===== src/rtl/mb_event_pkg.sv =====
// Shared definitions for the Modbus event queue: event codes, default code width, clog2 helper.
package mb_event_pkg;

  localparam int EV_W_DEF = 3;

  typedef enum logic [EV_W_DEF-1:0] {
    EV_READY          = 3'd0,
    EV_FRAME_RECEIVED = 3'd1,
    EV_EXECUTE        = 3'd2,
    EV_FRAME_SENT     = 3'd3
  } mb_event_e;

  function automatic int mb_clog2(input int v);
    int r;
    r = 0;
    while ((1 << r) < v) r++;
    return r;
  endfunction

endpackage


===== src/rtl/mb_event_arb.sv =====
// Fixed-priority arbiter: one-hot grant to the lowest-index active request. Purely combinational.
module mb_event_arb #(
  parameter int N = 2
) (
  input  logic [N-1:0] req_i,
  output logic [N-1:0] grant_o
);

  // Isolate the lowest set bit.
  assign grant_o = req_i & ~(req_i - N'(1));

endmodule


===== src/rtl/mb_event_queue.sv =====
// Multi-source event FIFO with show-ahead head and sticky underflow flag.
// Optional macro MB_EVENT_COALESCE_EN drops a post that repeats the newest queued code.
module mb_event_queue
  import mb_event_pkg::*;
#(
  parameter int EV_W    = EV_W_DEF,
  parameter int DEPTH   = 4,
  parameter int NUM_SRC = 2,
  localparam int SRC_W  = (NUM_SRC > 1) ? mb_clog2(NUM_SRC) : 1,
  localparam int CNT_W  = mb_clog2(DEPTH + 1)
) (
  input  logic                    clk,
  input  logic                    rst_n,
  input  logic [NUM_SRC-1:0]      post_valid,
  input  logic [NUM_SRC*EV_W-1:0] post_event,
  output logic [NUM_SRC-1:0]      post_ready,
  input  logic                    get_req,
  output logic                    ev_valid,
  output logic [EV_W-1:0]         ev_code,
  output logic [SRC_W-1:0]        ev_src,
  output logic [CNT_W-1:0]        count,
  output logic                    underflow,
  input  logic                    err_clr
);

  localparam int PTR_W = mb_clog2(DEPTH);
  localparam int ENT_W = EV_W + SRC_W;

  logic [PTR_W-1:0] rd_ptr_q, rd_ptr_d;
  logic [PTR_W-1:0] wr_ptr_q, wr_ptr_d;
  logic [CNT_W-1:0] count_q, count_d;
  logic             underflow_q, underflow_d;
  logic [ENT_W-1:0] mem_q [DEPTH];

  logic [NUM_SRC-1:0] grant;
  logic [SRC_W-1:0]   win_idx;
  logic [EV_W-1:0]    win_code;
  logic               pop, room, accept, do_write;

  mb_event_arb #(.N(NUM_SRC)) u_arb (
    .req_i   (post_valid),
    .grant_o (grant)
  );

  always_comb begin
    win_idx  = '0;
    win_code = '0;
    for (int i = 0; i < NUM_SRC; i++) begin
      if (grant[i]) begin
        win_idx  = SRC_W'(i);
        win_code = post_event[i*EV_W +: EV_W];
      end
    end
  end

  assign ev_valid   = (count_q != '0);
  assign pop        = get_req & ev_valid;
  // A pop in the same cycle frees a slot, so a full queue can still accept.
  assign room       = (count_q < CNT_W'(DEPTH)) | pop;
  assign post_ready = grant & {NUM_SRC{room}};
  assign accept     = (|post_valid) & room;

`ifdef MB_EVENT_COALESCE_EN
  logic [PTR_W-1:0] last_ptr;
  logic             last_popped, last_match;
  assign last_ptr    = wr_ptr_q - PTR_W'(1);
  assign last_popped = pop & (count_q == CNT_W'(1));
  assign last_match  = (mem_q[last_ptr][ENT_W-1:SRC_W] == win_code);
  assign do_write    = accept & ~(ev_valid & ~last_popped & last_match);
`else
  assign do_write    = accept;
`endif

  always_comb begin
    rd_ptr_d    = pop      ? rd_ptr_q + PTR_W'(1) : rd_ptr_q;
    wr_ptr_d    = do_write ? wr_ptr_q + PTR_W'(1) : wr_ptr_q;
    count_d     = count_q;
    if (do_write && !pop)      count_d = count_q + CNT_W'(1);
    else if (!do_write && pop) count_d = count_q - CNT_W'(1);
    // Set takes priority over a simultaneous clear.
    underflow_d = (get_req & ~ev_valid) | (underflow_q & ~err_clr);
  end

  always_ff @(posedge clk or negedge rst_n) begin
    if (!rst_n) begin
      rd_ptr_q    <= '0;
      wr_ptr_q    <= '0;
      count_q     <= '0;
      underflow_q <= 1'b0;
    end else begin
      rd_ptr_q    <= rd_ptr_d;
      wr_ptr_q    <= wr_ptr_d;
      count_q     <= count_d;
      underflow_q <= underflow_d;
    end
  end

  always_ff @(posedge clk) begin
    if (do_write) mem_q[wr_ptr_q] <= {win_code, win_idx};
  end

  assign ev_code   = ev_valid ? mem_q[rd_ptr_q][ENT_W-1:SRC_W] : EV_W'(EV_READY);
  assign ev_src    = ev_valid ? mem_q[rd_ptr_q][SRC_W-1:0] : '0;
  assign count     = count_q;
  assign underflow = underflow_q;

endmodule


===== config.mk =====
export PLATFORM = ihp-sg13g2
export DESIGN_NAME = mb_event_queue
export DESIGN_NICKNAME = d
export VERILOG_FILES = /design/src/rtl/mb_event_pkg.sv /design/src/rtl/mb_event_arb.sv /design/src/rtl/mb_event_queue.sv
export SDC_FILE = /design/constraint.sdc
export NUM_CORES = 1
export LEC_CHECK = 0
export BUFFER_PORTS_ARGS = -buffer_cell sg13g2_buf_2
export CAP_MARGIN = 20
export CORE_MARGIN = 25
export CORE_UTILIZATION = 30
export CTS_CLUSTER_DIAMETER = 30
export DETAILED_ROUTE_END_ITERATION = 7
export HOLD_SLACK_MARGIN = 0.06
export PLACE_DENSITY = 0.55
export SLEW_MARGIN = 15
export SYNTH_ARGS = -nofsm -noshare
export SYNTH_HDL_FRONTEND = slang
export SYNTH_HIERARCHICAL = 1
export SYNTH_SLANG_ARGS = --single-unit

===== constraint.sdc =====
create_clock -name clk -period 1.2 [get_ports clk]
set_input_delay 0 -clock clk [delete_from_list [all_inputs] [get_ports clk]]
set_output_delay 0 -clock clk [all_outputs]
set_load 0.005 [all_outputs]

==> flow_summary_export.csv, run 1 <==
group,metric,value,unit
final_layout,antennaDiodeCount,0,
clocking,cts_sinks,24,
floorplan,core,0.00711,mm2
run,maxCapViolations,0,
sta,drv_fanout,0,
sta,timing.clock.skew,0.00410,ns
sta,relSlewSlack,88.6,%
sta,slew_viol_final,0,
synth,synth_area_leader_cell,"dfrbpq_1",
place,dp_cells,145,
critical_path,crit_path_start_kind,"input pin",
routing,drt_iter0_drc,22,
synth,synth_top_cell_area_share,52.6,%
synth,synth-seq-cells,24,
critical_path,worstSetupEndpointType,"flip-flop",
routing,wirelength,3.96,mm
final_layout,syn2layout_area_growth,17.0,%
place,dp_hpwl,3.14,mm
synth,synth_area_leaders,"dfrbpq_1, mux2_1, mux4_1",
clocking,cts-resized-gates,0,
sta,hold_viol_final,0,
sta,fin_crit,1.08,ns
run_status,status,"finished clean",
sta,tightest_slew,0.287,ns
critical_path,reg2reg_slack,0.19,ns
final_layout,instances_no_fill,152,
floorplan,initial_core_util,31.5,%
grt,grt_pass1_wl,6.05,mm
critical_path,cp.required,1.28,ns
critical_path,critical-path-max-stage-delay,0.34,ns
clocking,cts_root_buf,"buf_4",
sta,fmax,0.923,GHz
critical_path,worstPathArrival,1.16,ns
floorplan,dieArea,0.0186,mm2
critical_path,reg2reg_depth,5,
routing,highest_layer,"Metal4",
floorplan,ios,23,
grt,grt-ovfl-total,0,
synth,synth_common_cells,"dfrbpq_1, mux2_1, nand2_1",
critical_path,cp_slowest_cell,"dlygate4sd3_1",
synth,avgSynthCellArea,20.3,um2
final_layout,nets,166,
power_and_ir_drop,powerDensity,1170,mW/mm2
synth,synth_cells,110,
sta,rsz0062_at_grt,"false",
place,port_buffers,22,
place,place_worst_setup_slack,0.195,ns
synth,synth_xor_area_share,2.60,%
routing,ant_nets,0,
grt,grt_pass1_vias,888,
grt,track_usage,3.11,%
grt,antenna_found_initial,0,
synth,synthSimpleGateAreaFrac,15.2,%
hold_path,hold_class,"in2async",
floorplan,tapCellCount,0,
power_and_ir_drop,p_leak,292,nW
critical_path,critical_path_class,"in2reg",
final_layout,drive_above_1_share,24.3,%
sta,min_period_over_period,90.3,%
critical_path,cp_cell_sequence,"dlygate4sd3_1 > buf_2 > nand2b_1 > nand3_1 > nor2_1 > mux2_2",
floorplan,die_h,136,um
floorplan,rows,22,
synth,synth_cell_type_count,28,
synth,synth_most_common_cell,"dfrbpq_1",
place,finalWeightedCongestion,0.467,
clocking,clockBufferDepth,2,
synth,synthMuxAreaShare,20.1,%
grt,grt_max_degree,9,
sta,setup_viol,0,
sta,tns,0,ns
routing,vias,885,
clocking,clk_pin_slew,0.05,ns
clocking,cts_buffers,5,
routing,drc,0,
critical_path,path_max_fanout,8,
clocking,clock_latency,0.19,ns
sta,worst_slack,0.117,ns
routing,metal2_length,2.29,mm
clocking,cts_tree,"built",
synth,ys.flop_type,"dfrbpq_1",
synth,synth_comb_area_leader,"multiplexers",
synth,syn_area,0.00224,mm2
synth,ys_warn_count,4,
routing,drt_first_pass_iters,4,
power_and_ir_drop,ir_drop,6.63,mV
routing,wl_per_cell,26.1,um
routing,vias_per_cell,5.82,
floorplan,die_x,136,um
routing,wl_metal4,12,um
final_layout,fill_cells,452,
clocking,h-tree-depth,2,
synth,ys_seq_area_share,52.6,%
synth,synth_compound_area_share,5.19,%
routing,dr_wl_metal3,1.66,mm
==> cell families (layout without fill, tap and decap cells) <==
family / count (synthesis) / in the layout
other: 1 / 16
XOR/XNOR: 4 / 4
multiplexers: 20 / 20
AND/OR/NAND/NOR: 38 / 38
flip-flops: 24 / 24
buffers and inverters: 11 / 38
AO/OA/AOI/OAI: 12 / 12
==> layer usage <==
layer   vias up  GRT usage [%]
Metal1      470              -
Metal2      409           8.18
Metal3        6           4.68
Metal4        0              0
Metal5        -              0
==> area by class of cell <==
cell class	instances	area (um2)	area share [%]
Sequential cell	24	1180	44.9
Multi-Input combinational cell	74	965	36.9
Timing Repair Buffer	28	261	9.98
Tie cell	16	116	4.44
Clock buffer	5	72.6	2.77
Inverter	5	27.2	1.04
==> placed cells by master, fill, tap and decap left out, types with 3 or more instances in the layout <==
cell type  instances
a21oi_1            4
tiehi             16
nor2_1             6
buf_2             22
buf_1              4
dfrbpq_1          24
nand3_1            4
buf_4              5
mux4_1             4
mux2_2             4
mux2_1            12
nand2_1           10
and2_1             4
o21ai_1            6
nor2b_2            3
inv_1              5
nor2b_1            4
==> report_power, final <==
group	switching [mW]	internal, mW	total, mW
sequential	0.195	1.58	1.77
clock	0.169	0.154	0.323
combinational	0.341	0.622	0.963
==> repair_timing <==
item                      4_1_cts  5_1_grt
hold endpoints to repair        1        0
hold buffers                    2        0
setup buffers                   0        0
==> flip-flops by register name (all words and copies together) (netlist names) <==
| name | cells |
|---|---|
| count | 3 |
| mem_q | 16 |
| rd_ptr_q | 2 |
| underflow | 1 |
| wr_ptr_q | 2 |
==> critical path, delay by kind of cell <==
kind	cells	cell delay (ns)
buffers and inverters	2	0.46
muxes	1	0.23
and+or+nand+nor	3	0.46
==> metrics by stage <==
step           hold WS, ns  cell area (um2)  total power [mW]  util (%)
3_5_place_dp         0.224             2510              2.77      35.4
5_1_grt             0.0736             2620              3.24      36.8
2_1_floorplan       0.0970             2350              2.47         -
4_1_cts             0.0732             2620              3.10      36.8
3_3_place_gp         0.218             2510              2.75      35.4
6_report            0.0698             2620              3.06      36.8
==> worst paths after layout <==
kind,startpoint,endpoint
min in group clk,post_valid[1],wr_ptr_q[0]$_DFFE_PN0P_
setup / recovery,get_req,mem_q[1][2]$_DFFE_PP_
hold reg to reg,wr_ptr_q[0]$_DFFE_PN0P_,wr_ptr_q[0]$_DFFE_PN0P_
hold / removal,rst_n,count[2]$_DFFE_PN0P_
setup reg to reg,count[2]$_DFFE_PN0P_,rd_ptr_q[1]$_DFFE_PN0P_
max in group asynchronous,rst_n,wr_ptr_q[0]$_DFFE_PN0P_
Power figures use the tool's default switching activity.
==> run 2: changes to the inputs <==
--- a/config.mk
+++ b/config.mk
@@ -5,14 +5,15 @@
 export SDC_FILE = /design/constraint.sdc
 export NUM_CORES = 1
 export LEC_CHECK = 0
-export BUFFER_PORTS_ARGS = -buffer_cell sg13g2_buf_2
+export ABC_CLOCK_PERIOD_IN_PS = 1200
 export CAP_MARGIN = 20
 export CORE_MARGIN = 25
 export CORE_UTILIZATION = 30
 export CTS_CLUSTER_DIAMETER = 30
 export DETAILED_ROUTE_END_ITERATION = 7
+export DONT_BUFFER_PORTS = 1
 export HOLD_SLACK_MARGIN = 0.06
-export PLACE_DENSITY = 0.55
+export PLACE_DENSITY = 0.52
 export SLEW_MARGIN = 15
 export SYNTH_ARGS = -nofsm -noshare
 export SYNTH_HDL_FRONTEND = slang
==> run 2 against run 1 <==
Clock-buffer cell count is the same. Sequential cell count is the same. Total power shrank 3.1%. Hold slack lost 0.0035 ns. Wire length grew 3.6%. Clock skew grew 0.0011 ns. Design area shrank 5.5%. Sequential power is essentially flat. Combinational power shrank 11%. Clock power is essentially flat. Largest cell class unchanged.
==> flow_summary_export.csv, run 2 (synthesized netlist as in run 1, its figures left out) <==
group,metric,value,unit
final_layout,nets,148,
hold_path,hold_class,"in2reg",
clocking,clockBufferDepth,2,
clocking,cts_sinks,24,
critical_path,worstPathArrival,1.20,ns
clocking,cts_buffers,5,
critical_path,path_max_fanout,7,
hold_path,hold_end,"count[0]$_DFFE_PN0P_",
critical_path,crit_path_start_kind,"flip-flop",
floorplan,initial_core_util,31.5,%
place,dp_hpwl,3.18,mm
routing,vias_per_cell,6.15,
floorplan,ios,23,
clocking,cts_root_buf,"buf_4",
critical_path,crit_family,"buffers and inverters",
sta,fmax,0.893,GHz
power_and_ir_drop,ir_drop,5.53,mV
routing,wl_per_cell,30.6,um
sta,tightest_slew,0.304,ns
routing,ant_nets,0,
sta,tns,0,ns
place,port_buffers,0,
sta,holdWs,0.0663,ns
clocking,clk_pin_slew,0.05,ns
clocking,cts_tree,"built",
place,place_worst_setup_slack,0.165,ns
sta,setup_viol,0,
final_layout,finalCoreUtilization,34.8,%
grt,grt-ovfl-total,0,
hold_path,min_from,"get_req",
critical_path,cp_cell_sequence,"buf_1 > nor3_2 > a22oi_1 > dlygate4sd3_1 > inv_1",
final_layout,ff_latch_area,0.00118,mm2
sta,timing.clock.skew,0.00520,ns
grt,gr-usage-metal4,0,%
run,maxCapViolations,0,
power_and_ir_drop,p_leak,300,nW
grt,antenna_found_initial,0,
critical_path,reg2reg_slack,0.08,ns
final_layout,largest_reg_flops,16,
final_layout,multi_input_area,965,um2
sta,hold_viol_final,0,
final_layout,drive_above_1_share,11.2,%
floorplan,tapCellCount,0,
hold_path,worstHoldPathCells,3,
final_layout,layout_common_cells,"dfrbpq_1, tiehi, mux2_1",
final_layout,antennaDiodeCount,0,
clocking,clock_latency,0.19,ns
floorplan,dieArea,0.0186,mm2
grt,grt.busiest_layer,"Metal2",
sta,min_period_over_period,93.3,%
critical_path,critical-path-max-stage-delay,0.39,ns
sta,worst_slack,0.0808,ns
routing,drt_iter0_drc,29,
critical_path,r2r-start,"count[2]$_DFFE_PN0P_",
critical_path,r2r-end,"underflow$_DFF_PN0_",
routing,wirelength,4.10,mm
floorplan,core,0.00711,mm2
routing,drc,0,
run_status,status,"finished clean",
routing,vias,824,
sta,rsz0062_at_grt,"false",
critical_path,cp_slowest_cell,"dlygate4sd3_1",
critical_path,critical_path_class,"reg2reg",
final_layout,layout_commonest_cell,"dfrbpq_1",
critical_path,reg2reg_depth,5,
sta,drv_fanout,0,
grt,use_metal2,8.94,%
final_layout,largest-register,"mem_q",
critical_path,cp.depth,5,
clocking,h-tree-depth,2,
grt,grt_pass1_wl,6.16,mm
grt,grt_max_degree,9,
sta,relSlewSlack,87.9,%
place,finalWeightedCongestion,0.454,
sta,slew_viol_final,0,
power_and_ir_drop,powerDensity,1200,mW/mm2
grt,grt_pass1_vias,858,
critical_path,cp.required,1.28,ns
critical_path,worstSetupEndpointType,"flip-flop",
grt,use_metal3,4.49,%
final_layout,fill_cells,459,
grt,track_usage,3.22,%
floorplan,die_x,136,um
critical_path,critical_path_buf_inv_count,3,
sta,fin_crit,1.12,ns
floorplan,die_h,136,um
final_layout,syn2layout_area_growth,10.6,%
floorplan,rows,22,
routing,drt_first_pass_iters,3,
==> run 2: changes by cell type in the layout (fill, tap and decap cells not counted) <==
cell / previous run / this run
buf_1: 4 / 5
dlygate4sd3_1: 2 / 5
buf_2: 22 / 0
==> run 2: cell type report <==
class / count / area share, %
sequential: 24 / 47.5
multi-input combinational: 74 / 39.0
inverter: 5 / 1.10
timing repair buffer: 10 / 4.77
clock buffer: 5 / 2.93
tie: 16 / 4.69
==> run 2: where the power goes <==
group	internal [mW]	switching, mW	total [mW]
logic	0.548	0.308	0.855
registers	1.58	0.210	1.79
clock network	0.154	0.168	0.322
total	2.28	0.686	2.97
==> run 2: worst max-delay path by stage <==
stage | start | end | slack, ns
floorplan | count[2]$_DFFE_PN0P_ | mem_q[1][0]$_DFFE_PP_ | 0.25
global placement | count[2]$_DFFE_PN0P_ | mem_q[1][2]$_DFFE_PP_ | 0.18
detailed placement | count[2]$_DFFE_PN0P_ | mem_q[1][0]$_DFFE_PP_ | 0.16
CTS | count[2]$_DFFE_PN0P_ | underflow$_DFF_PN0_ | 0.08
global route | count[2]$_DFFE_PN0P_ | underflow$_DFF_PN0_ | 0.04
finish | count[2]$_DFFE_PN0P_ | underflow$_DFF_PN0_ | 0.08
==> run 2: worst reg2reg max path, stage by stage (launching register included) <==
cell	delay [ns]
dfrbpq_1	0.20
buf_1	0.16
nor3_2	0.15
a22oi_1	0.08
dlygate4sd3_1	0.39
inv_1	0.03
==> run 2: metrics by stage <==
step | cells | power, mW | instance area (um2)
after floorplan | 125 | 2.47 | 2350
after global placement | 124 | 2.63 | 2320
after detailed placement | 124 | 2.66 | 2320
after CTS | 134 | 3.01 | 2470
after global routing | 134 | 3.13 | 2470
final | 134 | 2.97 | 2470
==> run 2: timing repair <==
action / in CTS / in global routing
gates resized for setup: 0 / 0
hold buffers: 5 / 0
setup buffers: 0 / 0
endpoints found under the hold margin: 15 / 0
==> run 2: layer usage <==
layer	routed length (um)	vias up
Metal5	0	-
Metal4	15	0
Metal3	1630	8
Metal2	2460	379
Metal1	-	437
